**config.mk**
```make
export PLATFORM = asap7
export DESIGN_NAME = foc_sequencer
export DESIGN_NICKNAME = d
export VERILOG_FILES = /design/src/rtl/foc_sequencer.sv
export SDC_FILE = /design/constraint.sdc
export NUM_CORES = 1
export LEC_CHECK = 0
export ABC_AREA = 1
export BUFFER_PORTS_ARGS = -buffer_cell BUFx2_ASAP7_75t_R
export CAP_MARGIN = 0
export CORE_AREA = 2 2 9.2 16.5
export CORNER = WC
export DETAILED_ROUTE_END_ITERATION = 7
export DIE_AREA = 0 0 11.2 18.5
export PLACE_DENSITY = 0.66
export SYNTH_ARGS = -nofsm -noshare
export SYNTH_HDL_FRONTEND = slang
export SYNTH_SLANG_ARGS = --single-unit
```
**constraint.sdc**
```tcl
# times in ps, capacitances in fF
create_clock -name clk -period 910 [get_ports clk]
set_input_delay 182 -clock clk [delete_from_list [all_inputs] [get_ports clk]]
set_output_delay 182 -clock clk [all_outputs]
set_load 5 [all_outputs]
```
**src/rtl/foc_sequencer.sv**
```systemverilog
// foc_sequencer: per-PWM-period controller for the current-loop front end.
// On each accepted trigger it launches Clarke and CORDIC together, waits for
// both completions under a timeout, fires Park and captures its D/Q result
// after a fixed latency.
//
// Ports:
//   clk, rstb                 clock, asynchronous active-low reset
//   enable, trig              frame trigger, accepted only while enable is high
//   clear_fault               leaves the fault state
//   clarke_start/cordic_start launch pulses, clarke_done/cordic_done completions
//   park_start                Park launch pulse
//   d_in, q_in                Park D/Q result, sampled PARK_LAT cycles after park_start
//   d_out, q_out, frame_done  captured D/Q and the update strobe
//   busy, fault, overrun_cnt  status: frame in flight, sticky timeout, lost triggers
module foc_sequencer #(
  parameter int D_WIDTH        = 18,
  parameter int PARK_LAT       = 1,
  parameter int TIMEOUT_CYCLES = 64,
  parameter int TW             = 7
) (
  input  logic                      clk,
  input  logic                      rstb,
  input  logic                      enable,
  input  logic                      trig,
  input  logic                      clear_fault,
  output logic                      clarke_start,
  output logic                      cordic_start,
  input  logic                      clarke_done,
  input  logic                      cordic_done,
  output logic                      park_start,
  input  logic signed [D_WIDTH-1:0] d_in,
  input  logic signed [D_WIDTH-1:0] q_in,
  output logic signed [D_WIDTH-1:0] d_out,
  output logic signed [D_WIDTH-1:0] q_out,
  output logic                      frame_done,
  output logic                      busy,
  output logic                      fault,
  output logic [7:0]                overrun_cnt
);

  localparam int LW = (PARK_LAT > 1) ? $clog2(PARK_LAT) : 1;

  typedef enum logic [2:0] {
    S_IDLE,
    S_LAUNCH,
    S_WAIT,
    S_PARK,
    S_SETTLE,
    S_ERR
  } state_t;

  state_t        state, state_nxt;
  logic          got_clarke, got_clarke_nxt;
  logic          got_cordic, got_cordic_nxt;
  logic [TW-1:0] timer, timer_nxt;
  logic [LW-1:0] lat_cnt, lat_cnt_nxt;
  logic          capture;
  logic          trig_ok;

  logic          launch_nxt;
  logic          park_start_nxt;
  logic          busy_nxt;
  logic          fault_nxt;
  logic [7:0]    overrun_nxt;

  assign trig_ok = trig & enable;

  // State register; the output flops are loaded from the next-state decode so
  // every output changes together with the state it belongs to.
  always_ff @(posedge clk or negedge rstb) begin
    if (!rstb) begin
      state        <= S_IDLE;
      got_clarke   <= 1'b0;
      got_cordic   <= 1'b0;
      timer        <= '0;
      lat_cnt      <= '0;
      clarke_start <= 1'b0;
      cordic_start <= 1'b0;
      park_start   <= 1'b0;
      busy         <= 1'b0;
      fault        <= 1'b0;
      frame_done   <= 1'b0;
      overrun_cnt  <= '0;
      d_out        <= '0;
      q_out        <= '0;
    end else begin
      state        <= state_nxt;
      got_clarke   <= got_clarke_nxt;
      got_cordic   <= got_cordic_nxt;
      timer        <= timer_nxt;
      lat_cnt      <= lat_cnt_nxt;
      clarke_start <= launch_nxt;
      cordic_start <= launch_nxt;
      park_start   <= park_start_nxt;
      busy         <= busy_nxt;
      fault        <= fault_nxt;
      frame_done   <= capture;
      overrun_cnt  <= overrun_nxt;
      if (capture) begin
        d_out <= d_in;
        q_out <= q_in;
      end
    end
  end

  // Next-state logic, including completion flags, timeout timer and the
  // Park latency counter.
  always_comb begin
    state_nxt      = state;
    got_clarke_nxt = got_clarke;
    got_cordic_nxt = got_cordic;
    timer_nxt      = timer;
    lat_cnt_nxt    = lat_cnt;
    capture        = 1'b0;
    unique case (state)
      S_IDLE: begin
        if (trig_ok) begin
          state_nxt = S_LAUNCH;
        end
      end
      S_LAUNCH: begin
        // Flags restart here, but a done arriving in this very cycle counts.
        got_clarke_nxt = clarke_done;
        got_cordic_nxt = cordic_done;
        timer_nxt      = '0;
        state_nxt      = S_WAIT;
      end
      S_WAIT: begin
        got_clarke_nxt = got_clarke | clarke_done;
        got_cordic_nxt = got_cordic | cordic_done;
        timer_nxt      = timer + 1'b1;
        // Completion wins over a timeout landing in the same cycle.
        if (got_clarke_nxt && got_cordic_nxt) begin
          state_nxt = S_PARK;
        end else if (timer_nxt == TW'(TIMEOUT_CYCLES)) begin
          state_nxt = S_ERR;
        end
      end
      S_PARK: begin
        lat_cnt_nxt = '0;
        if (PARK_LAT == 0) begin
          capture   = 1'b1;
          state_nxt = S_IDLE;
        end else begin
          state_nxt = S_SETTLE;
        end
      end
      S_SETTLE: begin
        lat_cnt_nxt = lat_cnt + 1'b1;
        if (lat_cnt == LW'(PARK_LAT - 1)) begin
          capture   = 1'b1;
          state_nxt = S_IDLE;
        end
      end
      S_ERR: begin
        if (clear_fault) begin
          state_nxt = S_IDLE;
        end
      end
      default: begin
        state_nxt = S_IDLE;
      end
    endcase
  end

  // Output decode: values the output flops take at the next edge.
  always_comb begin
    launch_nxt     = (state_nxt == S_LAUNCH);
    park_start_nxt = (state_nxt == S_PARK);
    busy_nxt       = !(state_nxt inside {S_IDLE, S_ERR});
    fault_nxt      = (state_nxt == S_ERR);
    overrun_nxt    = overrun_cnt;
    // A trigger is lost only while a frame is in flight; ERR drops it silently.
    if (trig_ok && (state inside {S_LAUNCH, S_WAIT, S_PARK, S_SETTLE}) &&
        (overrun_cnt != 8'hFF)) begin
      overrun_nxt = overrun_cnt + 8'd1;
    end
  end

endmodule
```
## Word level (Yosys, flattened, before mapping)

Cells that the tools add are included.
W data, S select, Z words.

- Add/subtract/negate cells: 3
- $mul: 0
- Div/mod/pow operators: 0
- Magnitude comparators: 0
- Eq/ne operators: 10
- Shift operators: 0
- Multiplexer cells: 12
- Bitwise operators: 3
- Reductions and logical operators: 10

Operators by type and width:

| kind | count |
|---|---|
| $pmux W3 S6 | 1 |
| $mux W3 | 5 |
| $pmux W7 S2 | 1 |
| $eq A3 B2 Y1 const B | 3 |
| $eq A3 B3 Y1 const B | 3 |
| $add A8 B1 Y8 const B | 1 |
| $ne A8 B8 Y1 const B | 1 |
| $add A7 B1 Y7 const B | 1 |
| $eq A7 B7 Y1 const B | 1 |
| $eq A3 B1 Y1 const B | 2 |
| $logic_not A3 Y1 | 2 |
| $pmux W1 S2 | 3 |
| $reduce_bool A2 Y1 | 3 |
| $reduce_bool A4 Y1 | 1 |
| $logic_and A1 B1 Y1 | 3 |
| $mux W1 | 2 |
| $or A1 B1 Y1 | 2 |
| $add A1 B1 Y1 const B | 1 |
| $and A1 B1 Y1 | 1 |
| $logic_not A1 Y1 | 1 |

- Bits in registers: 62
- Latch bits: 0
- RAM bits: 0
- Bits in read-only memories: 0
- Bits of input ports: 43
- Output and inout bits: 50
- Logic and storage cells: 51
- Memories kept: 0

## Depth between registers and ports, before layout

Gate-level depths: netlist of the first run.

- Depth after elaboration: 8
- Gate-level depth with buffers: 9
- Depth with buffers taken out: 8

## Worst setup path before layout of the first run

No wires, ideal clock.

- Path type: input to register
- From: input port trig
- To: register overrun_cnt[0]
- Library setup time: 38.9 ps
- Arrival: 380.9 ps
- Data required time: 871.1 ps
- Setup slack: 490.2 ps
- Stages on the path: 5
- Path buffers: 0
- Cells stage by stage: NAND2x1 > INVx1 > OAI21x1 > AOI21x1 > XOR2x1

- Cells in the longest elaborated chain, start to end: 3

Ends and longest elaborated chain:

| what | RTL line | RTL |
|---|---|---|
| from (decl) | 24 | `input logic trig,` |
| $and A1 B1 Y1 | 66 | `assign trig_ok = trig & enable;` |
| $logic_and A1 B1 Y1 (2 in a row) | 174 | `if (trig_ok && (state inside {S_LAUNCH, S_WAIT, S_PARK, S_SETTLE}) &&` |
| to (signal assigned) | 98 | `overrun_cnt <= overrun_nxt;` |
| to (decl) | 38 | `output logic [7:0] overrun_cnt` |

No other way between the ends.
A chain may end at the register's enable or synchronous reset.

## Worst setup path in the final report of the first run

- From: register state[2]
- To: register d_out[0]

- Cells in the longest elaborated chain, start to end: 2

Ends and longest elaborated chain:

| what | RTL line | RTL |
|---|---|---|
| from (decl) | 52 | `state_t state, state_nxt;` |
| from (signal assigned) | 87 | `state <= state_nxt;` |
| $eq A3 B3 Y1 | 115 | `unique case (state)` |
| $mux W1 | 115 |  |
| to (signal assigned) | 100 | `d_out <= d_in;` |
| to (decl) | 33 | `output logic signed [D_WIDTH-1:0] d_out,` |

No other way between the ends.

==> results of run 1 <==
## cell families (layout without fill, tap and decap cells)
logic type                Yosys count  in the layout
DFF                                62             62
and+or+nand+nor                    94             94
AOI/OAI and AO/OA                  65             65
xor gates and xnor gates            5              5
buffers and inverters              86            181
other                               1             62
## routing by layer
metal / wire length, µm / track usage / up-vias
M3: 348 / 0.0842 / 178
M5: 57 / 0.0290 / 0
M6: 0 / 0 / 0
M1: - / - / 1180
M7: 0 / 0 / -
M4: 97 / 0.0288 / 43
M2: 369 / 0.120 / 1537
## final cells by class
class	count	share of cell area
clock buffers	12	0.0237
clock inverters	4	0.00606
inverters	71	0.0553
multi-input cells	164	0.287
flip-flops and latches	62	0.407
well taps	106	0.0535
tie cells	62	0.0470
repair buffers	94	0.120
## flip-flops by register name (all words and copies together) (netlist names)
| register | cells |
|---|---|
| frame_done | 1 |
| state | 3 |
| fault | 1 |
| d_out | 18 |
| got_clarke | 1 |
| lat_cnt | 1 |
| overrun_cnt | 8 |
| q_out | 18 |
| busy | 1 |
| got_cordic | 1 |
| timer | 7 |
| cordic_start | 1 |
| park_start | 1 |
## critical path: stages (launching register included)
cell	delay, ps
DFFASRHQNx1	150
INVx1	40
NAND3x1	44
NOR2x1	73
BUFx6f	84
NOR2x1	28
AO21x1	29
## report_power, final
group / leakage [nW] / switching, mW / internal [mW]
Sequential: 134 / 0.0186 / 0.0882
Clock: 29.0 / 0.0233 / 0.0229
Combinational: 347 / 0.0853 / 0.0556
## worst min path at each step
stage                               startpoint                   end  cells after the start
after floorplan           timer[5]$_DFFE_PN0P_  timer[5]$_DFFE_PN0P_                      1
after global placement    timer[5]$_DFFE_PN0P_  timer[5]$_DFFE_PN0P_                      1
after detailed placement  timer[5]$_DFFE_PN0P_  timer[5]$_DFFE_PN0P_                      1
after CTS                 timer[5]$_DFFE_PN0P_  timer[5]$_DFFE_PN0P_                      1
after global routing      timer[5]$_DFFE_PN0P_  timer[5]$_DFFE_PN0P_                      1
final                     timer[5]$_DFFE_PN0P_  timer[5]$_DFFE_PN0P_                      1
## layout by cell type (no fill, tap or decap), drive strengths merged
| master | n |
|---|---|
| TIEHI | 62 |
| AO32 | 3 |
| INV | 75 |
| NOR2 | 56 |
| AO22 | 2 |
| BUF | 106 |
| AOI21 | 5 |
| DFFASRHQN | 62 |
| OR3 | 3 |
| OA21 | 2 |
| NAND3 | 7 |
| NOR3 | 3 |
| XOR2 | 5 |
| OAI22 | 1 |
| AOI22 | 1 |
| NAND2 | 24 |
| AND2 | 1 |
| AO21 | 40 |
| OAI21 | 11 |
## metrics by stage
stage	instance area, µm²	total power, mW	util	cells
after floorplan	47.4	0.221	-	374
after global placement	56.0	0.250	0.549	559
after detailed placement	56.0	0.251	0.549	559
after CTS	57.7	0.297	0.566	575
after global routing	57.7	0.307	0.566	575
final	57.7	0.295	0.566	575
==> results.json, run 1 <==
{
  "status": "finished clean",
  "setup_ws_ps": 415,
  "postRouteAntennaNets": 0,
  "avgSynthCellArea_um2": 0.143,
  "cts_max_path_buffers": 2,
  "drive_above_1_share": 0.260,
  "h-tree-depth": 3,
  "setup-tns-final_ps": 0,
  "drt_wl_total_um": 874,
  "ioPinCount": 93,
  "crit_path_end_kind": "register",
  "synth_comb_area_leader": "simple AND/OR/NAND/NOR gates",
  "synth_ff_type": "DFFASRHQNx1",
  "ys_seq_area_frac": 0.525,
  "drt_iter0_drc": 47,
  "synth_compound_area_frac": 0.145,
  "synthDistinctLibCells": 27,
  "final-hold-violation-count": 0,
  "dr.pass1.iters": 3,
  "post_cts.repair.setup_buffers": 0,
  "finalCriticalPeriod_ps": 495,
  "hpwl_um": 701,
  "path_max_fanout": 66,
  "multiInputGateArea_um2": 16.6,
  "rr_startpoint": "state[2]$_DFF_PN0_",
  "yosysMostFrequentCell": "INVx1",
  "floorplan.initialDensity": 0.439,
  "cp_data_required_time_ps": 971,
  "pre_cts_ws_ps": 421,
  "reg2reg_to": "d_out[0]$_DFFE_PN0P_",
  "cts_tree": "built",
  "yosys-top-cells-area": "DFFASRHQNx1 53%, NOR2x1 11%, AO21x1 7.8%",
  "rsz0062_at_grt": "no",
  "drc_errors": 0,
  "slew_headroom": 0.428,
  "die_h_um": 18.5,
  "cts.clk_slew.worst_paths_ps": 31,
  "cts_buffers": 9,
  "synth_top_area_frac": 0.525,
  "rows": 53,
  "portBuffers": 92,
  "clkSinkCount": 62,
  "vias": 2938,
  "power.leakage_nw": 509,
  "grt_pass1_wl_um": 1370,
  "antenna_cells": 0,
  "slew_viol_final": 0,
  "gp_congestion": 0.543,
  "worstSkewPairLatency_ps": 89,
  "synthArstFlopShare": 1.00,
  "powerDensity_nw_per_um2": 5100,
  "core_um2": 102,
  "worst_slew_pin_slew_ps": 183,
  "ys_seq_elements": 62,
  "period_share": 0.544,
  "root_buffer": "BUFx4",
  "hp-class": "register to register",
  "fmax_mhz": 2020,
  "yosys_warnings": 1,
  "cp-startpoint": "state[2]$_DFF_PN0_",
  "arrival_ps": 555,
  "synthAdderAreaFrac": 0,
  "setup_viol": 0,
  "whs_ps": 83.3,
  "yosys.area_share.simple": 0.207,
  "hold_buffers": 0,
  "maxCapViolCount": 0,
  "cp-start-kind": "register",
  "synth-xor-area-share": 0.0182,
  "wl_per_cell_um": 1.52,
  "fill_cells": 621,
  "die_w_um": 11.2,
  "final_net_count": 507,
  "regArea_um2": 23.5,
  "synth_area_um2": 44.7,
  "track_usage": 0.0523,
  "synthToLayoutAreaGrowth_pct": 29.0,
  "grt_overflow_total": 0,
  "grt_pass1_vias": 2703,
  "yosysTopAreaCell": "DFFASRHQNx1",
  "rr_worst_depth": 6,
  "die-area_um2": 207,
  "synthTopCellsByCount": "69 x INVx1, 62 x DFFASRHQNx1, 56 x NOR2x1",
  "irDropWorstVdd_mv": 0.975,
  "r2r_setup_slack_ps": 415,
  "grt_max_degree": 67,
  "post_cts_resized": 0,
  "skew_ps": 5.83,
  "via_per_inst": 5.11,
  "endpoint": "d_out[0]$_DFFE_PN0P_",
  "worstSetupPathType": "register to register",
  "syn_inst": 313
}
(Power assumes the default switching activity.)
==> run 2, diff against run 1 <==
--- a/config.mk
+++ b/config.mk
@@ -12,7 +12,7 @@
 export CORNER = WC
 export DETAILED_ROUTE_END_ITERATION = 7
 export DIE_AREA = 0 0 11.2 18.5
-export PLACE_DENSITY = 0.66
+export PLACE_DENSITY = 0.69
 export SYNTH_ARGS = -nofsm -noshare
 export SYNTH_HDL_FRONTEND = slang
 export SYNTH_SLANG_ARGS = --single-unit
==> constraint.sdc (replaced) <==
# times in ps, capacitances in fF
create_clock -name clk -period 450 [get_ports clk]
set_input_delay 90 -clock clk [delete_from_list [all_inputs] [get_ports clk]]
set_output_delay 90 -clock clk [all_outputs]
set_load 5 [all_outputs]
==> run 2 against run 1 <==
Effect of this change:
- final cell count is 1.0% higher
- global-route usage is 0.062 points lower
- die area stayed put
- count of clock-buffer cells in the layout is 4 higher
- flip-flop and latch count stayed put
- core utilization is 0.50 points higher
- critical path type unchanged
- largest cell class unchanged
- largest power group unchanged
==> results.json, run 2 (synthesized netlist as in run 1, its figures left out) <==
{
  "cts_buffers": 9,
  "gp_congestion": 0.518,
  "post_cts_resized": 0,
  "final-hold-violation-count": 0,
  "worstSetupPathType": "register to register",
  "grt_pass1_wl_um": 1370,
  "via_per_inst": 5.09,
  "vias": 2955,
  "post_cts.repair.setup_buffers": 0,
  "antenna_cells": 0,
  "setup_viol": 0,
  "arrival_ps": 479,
  "p_comb_frac": 0.492,
  "slew_headroom": 0.489,
  "slew_viol_final": 0,
  "setup-tns-final_ps": 0,
  "final_net_count": 513,
  "period_share": 0.934,
  "mostFrequentLayoutCell": "BUFx2",
  "drt_iter0_drc": 160,
  "h-tree-depth": 3,
  "hpwl_um": 700,
  "grt_max_degree": 47,
  "die_h_um": 18.5,
  "wl_per_cell_um": 1.47,
  "powerDensity_nw_per_um2": 10200,
  "die_w_um": 11.2,
  "fmax_mhz": 2380,
  "switching_share": 0.423,
  "grt_pass1_vias": 2792,
  "clkPwrFrac": 0.151,
  "portBuffers": 92,
  "power_mw": 0.596,
  "skew_ps": 4.98,
  "track_usage": 0.0517,
  "power.leakage_nw": 521,
  "cts_max_path_buffers": 2,
  "seq_power_share": 0.357,
  "worstSkewPairLatency_ps": 87,
  "worst_slew_pin_slew_ps": 164,
  "root_buffer": "BUFx4",
  "crit_path_frequent_cell": "OAI21x1",
  "hold_buffers": 0,
  "drt_wl_total_um": 855,
  "cp-start-kind": "register",
  "grt_overflow_total": 0,
  "rows": 53,
  "status": "finished clean",
  "postRouteAntennaNets": 0,
  "floorplan.initialDensity": 0.439,
  "p_switching_mw": 0.252,
  "cp_cell_sequence": "BUFx6f > NAND3x2 > NAND2x2 > OAI21x1 > BUFx2 > OAI21x1 > NAND2x1",
  "core_um2": 102,
  "crit_path_max_incr_delay_ps": 136,
  "cts.clk_slew.worst_paths_ps": 29,
  "cts_tree": "built",
  "top_regs": "d_out: 18 flops, q_out: 18 flops, overrun_cnt: 8 flops",
  "finalCriticalPeriod_ps": 420,
  "die-area_um2": 207,
  "path_max_fanout": 6,
  "irDropWorstVdd_mv": 2.25,
  "drc_errors": 0,
  "slowest_stage": "DFFASRHQNx1",
  "maxCapViolCount": 0,
  "dr.pass1.iters": 2,
  "ioPinCount": 93,
  "mostFrequentLayoutCells": "98 x BUFx2, 69 x INVx1, 62 x DFFASRHQNx1, 62 x TIEHIx1, 56 x NOR2x1",
  "clkSinkCount": 62,
  "p_int_mw": 0.344,
  "hp-class": "input port to asynchronous set/reset pin",
  "drive_above_1_share": 0.269,
  "synthToLayoutAreaGrowth_pct": 30.1,
  "cp_data_required_time_ps": 508,
  "crit_path_end_kind": "register",
  "rsz0062_at_grt": "no"
}
==> run 2: through the flow <==
step | area [µm²] | utilization | instances | worst slack, ps | hold slack (ps)
after CTS | 58.2 | 0.571 | 581 | 29.5 | 19.4
after global routing | 58.2 | 0.571 | 581 | 12.2 | 16.2
after floorplan | 47.4 | - | 374 | 41.9 | 61.8
after global placement | 56.6 | 0.555 | 565 | 35.4 | 82.3
after detailed placement | 56.6 | 0.555 | 565 | 30.1 | 83.0
final | 58.2 | 0.571 | 581 | 29.6 | 19.8
==> run 2: worst paths after layout <==
path	start	end	slack, ps	depth (start not counted)
worst max register to register	state[2]$_DFF_PN0_	overrun_cnt[4]$_DFFE_PN0P_	30	7
worst max-delay path	state[2]$_DFF_PN0_	overrun_cnt[4]$_DFFE_PN0P_	30	7
max in group asynchronous	rstb	d_out[13]$_DFFE_PN0P_	305	2
worst min-delay path	rstb	overrun_cnt[5]$_DFFE_PN0P_	20	1
worst min register to register	timer[5]$_DFFE_PN0P_	timer[5]$_DFFE_PN0P_	82	1
min in group clk	q_in[1]	q_out[1]$_DFFE_PN0P_	29	2
==> run 2: power by group through the flow <==
stage          logic (mW)  registers (mW)  clock network (mW)
6_report            0.294           0.213              0.0900
3_3_place_gp        0.295           0.215                   0
2_1_floorplan       0.237           0.209                   0
5_1_grt             0.310           0.216              0.0963
4_1_cts             0.297           0.213              0.0922
3_5_place_dp        0.296           0.216                   0
==> run 2: critical path: cells and delay by family (launching register included) <==
kind            cells  cell delay, ps
flops               1             136
compound gates      2              69
simple gates        3              78
buf+inv             2             107
==> run 2: layout make-up <==
type	instances	area, µm²
Multi-Input combinational cell	164	16.6
Tie cell	62	2.71
Clock buffer	16	1.66
Inverter	71	3.19
Fill cell	606	43.8
Tap cell	106	3.09
Timing Repair Buffer	100	7.51
Sequential cell	62	23.5
==> run 2: layer usage <==
| metal | wire, µm | part of all wire | track usage |
|---|---|---|---|
| M7 | 0 | 0 | 0 |
| M6 | 0 | 0 | 0 |
| M5 | 49 | 0.057 | 0.0240 |
| M4 | 97 | 0.11 | 0.0329 |
| M3 | 367 | 0.43 | 0.0872 |
| M2 | 342 | 0.40 | 0.114 |
==> run 3, diff against run 2 <==
--- a/config.mk
+++ b/config.mk
@@ -12,7 +12,7 @@
 export CORNER = WC
 export DETAILED_ROUTE_END_ITERATION = 7
 export DIE_AREA = 0 0 11.2 18.5
-export PLACE_DENSITY = 0.69
+export PLACE_DENSITY = 0.66
 export SYNTH_ARGS = -nofsm -noshare
 export SYNTH_HDL_FRONTEND = slang
 export SYNTH_SLANG_ARGS = --single-unit
==> constraint.sdc (replaced) <==
# times in ps, capacitances in fF
create_clock -name clk -period 500 [get_ports clk]
set_input_delay 75 -clock clk [delete_from_list [all_inputs] [get_ports clk]]
set_output_delay 75 -clock clk [all_outputs]
set_load 5 [all_outputs]
==> run 3 against run 2 <==
Effect of this change:
- flip-flop and latch count unchanged
- critical path depth decreased by 1
- highest routed layer unchanged
- sequential power down 9%
==> results.json, run 3 (synthesized netlist as in run 1, its figures left out) <==
{
  "slew_headroom": 0.362,
  "maxCapViolCount": 0,
  "cp-startpoint": "state[2]$_DFF_PN0_",
  "drive_above_1_share": 0.262,
  "grt_max_degree": 49,
  "cts_max_path_buffers": 2,
  "via_per_inst": 5.16,
  "grt_pass1_vias": 2802,
  "gp_congestion": 0.545,
  "worst_slew_pin_slew_ps": 204,
  "mostFrequentLayoutCell": "BUFx2",
  "grt_pass1_wl_um": 1430,
  "cts_tree": "built",
  "cts.clk_slew.worst_paths_ps": 31,
  "fin_util": 0.567,
  "fmax_mhz": 2250,
  "crit_path_end_kind": "register",
  "hp-class": "input port to register",
  "drc_errors": 0,
  "worstSkewPairLatency_ps": 88,
  "rsz0062_at_grt": "no",
  "cts_buffers": 9,
  "track_usage": 0.0540,
  "path_max_fanout": 7,
  "hpwl_um": 714,
  "portBuffers": 92,
  "skew_ps": 5.23,
  "drt_wl_total_um": 874,
  "cp_top_family": "flip-flops",
  "path_buf_inv": 1,
  "dp_cells": 561,
  "hold_buffers": 0,
  "ioPinCount": 93,
  "instances_no_fill": 576,
  "rows": 53,
  "cp_cell_sequence": "NAND3x2 > NAND2x2 > OAI21x1 > BUFx2 > OAI21x1 > NAND2x1",
  "path_depth": 6,
  "fill_cells": 603,
  "core_um2": 102,
  "arrival_ps": 503,
  "grt_overflow_total": 0,
  "final-hold-violation-count": 0,
  "post_cts.repair.setup_buffers": 0,
  "period_share": 0.889,
  "root_buffer": "BUFx4",
  "final_net_count": 509,
  "setup_viol": 0,
  "power.leakage_nw": 513,
  "wl_per_cell_um": 1.52,
  "die_h_um": 18.5,
  "crit_path_frequent_cell": "OAI21x1",
  "clkSinkCount": 62,
  "top_regs": "d_out: 18 flops, q_out: 18 flops, overrun_cnt: 8 flops",
  "slowest_stage": "DFFASRHQNx1",
  "postRouteAntennaNets": 0,
  "cp_data_required_time_ps": 559,
  "rr_startpoint": "state[2]$_DFF_PN0_",
  "synthToLayoutAreaGrowth_pct": 29.2,
  "worst_hold_path.num_cells": 2,
  "crit_path_max_incr_delay_ps": 151,
  "worstSetupPathType": "register to register",
  "h-tree-depth": 3,
  "die_w_um": 11.2,
  "min_from": "q_in[11]",
  "drt_iter0_drc": 67,
  "floorplan.initialDensity": 0.439,
  "die-area_um2": 207,
  "mostFrequentLayoutCells": "93 x BUFx2, 69 x INVx1, 62 x DFFASRHQNx1, 62 x TIEHIx1, 56 x NOR2x1",
  "dr.pass1.iters": 3,
  "antenna_cells": 0,
  "slew_viol_final": 0,
  "post_cts_resized": 0,
  "stdcell_area_um2": 57.8,
  "vias": 2973,
  "powerDensity_nw_per_um2": 9210,
  "status": "finished clean",
  "irDropWorstVdd_mv": 1.80,
  "placed_cell_area_um2": 56.2,
  "setup-tns-final_ps": 0,
  "finalCriticalPeriod_ps": 445,
  "cp-start-kind": "register",
  "rr_worst_depth": 6
}
==> run 3: cell count changes in the layout (fill, tap and decap cells not counted), sizes merged <==
cell / delta
BUF: -8
INV: +3
==> run 3: routing by layer <==
layer | vias up | track usage | wire length [µm]
M7 | - | 0 | 0
M6 | 0 | 0 | 0
M5 | 0 | 0.0320 | 65
M4 | 49 | 0.0272 | 87
M3 | 154 | 0.0870 | 356
M2 | 1588 | 0.124 | 365
M1 | 1182 | - | -
==> run 3: per-stage QoR <==
step	setup slack [ps]	power [mW]	hold slack, ps
floorplan	91.9	0.402	46.8
global placement	63.5	0.457	83.4
detailed placement	55.7	0.458	82.4
CTS	54.5	0.538	10.0
global route	38.3	0.556	5.55
finish	55.4	0.533	14.0
==> run 3: final timing paths <==
check / to / slack (ps)
max: overrun_cnt[2]$_DFFE_PN0P_ / 55
min: q_out[11]$_DFFE_PN0P_ / 14
max reg2reg: overrun_cnt[2]$_DFFE_PN0P_ / 55
min reg2reg: timer[5]$_DFFE_PN0P_ / 84
max in group asynchronous: timer[2]$_DFFE_PN0P_ / 339
min in group asynchronous: q_out[13]$_DFFE_PN0P_ / 16
==> run 3: final cells by class <==
class,count,area (µm²),area share
Clock buffer,12,1.37,0.0237
Clock inverter,3,0.219,0.00378
Inverter,71,3.19,0.0552
Multi-Input combinational cell,164,16.6,0.287
Sequential cell,62,23.5,0.407
Tap cell,106,3.09,0.0535
Tie cell,62,2.71,0.0469
Timing Repair Buffer,96,7.14,0.124
==> run 3: power breakdown <==
group	switching [mW]	total [mW]	internal [mW]
logic	0.156	0.259	0.102
registers	0.0333	0.194	0.161
clock network	0.0392	0.0797	0.0405
total	0.229	0.533	0.303
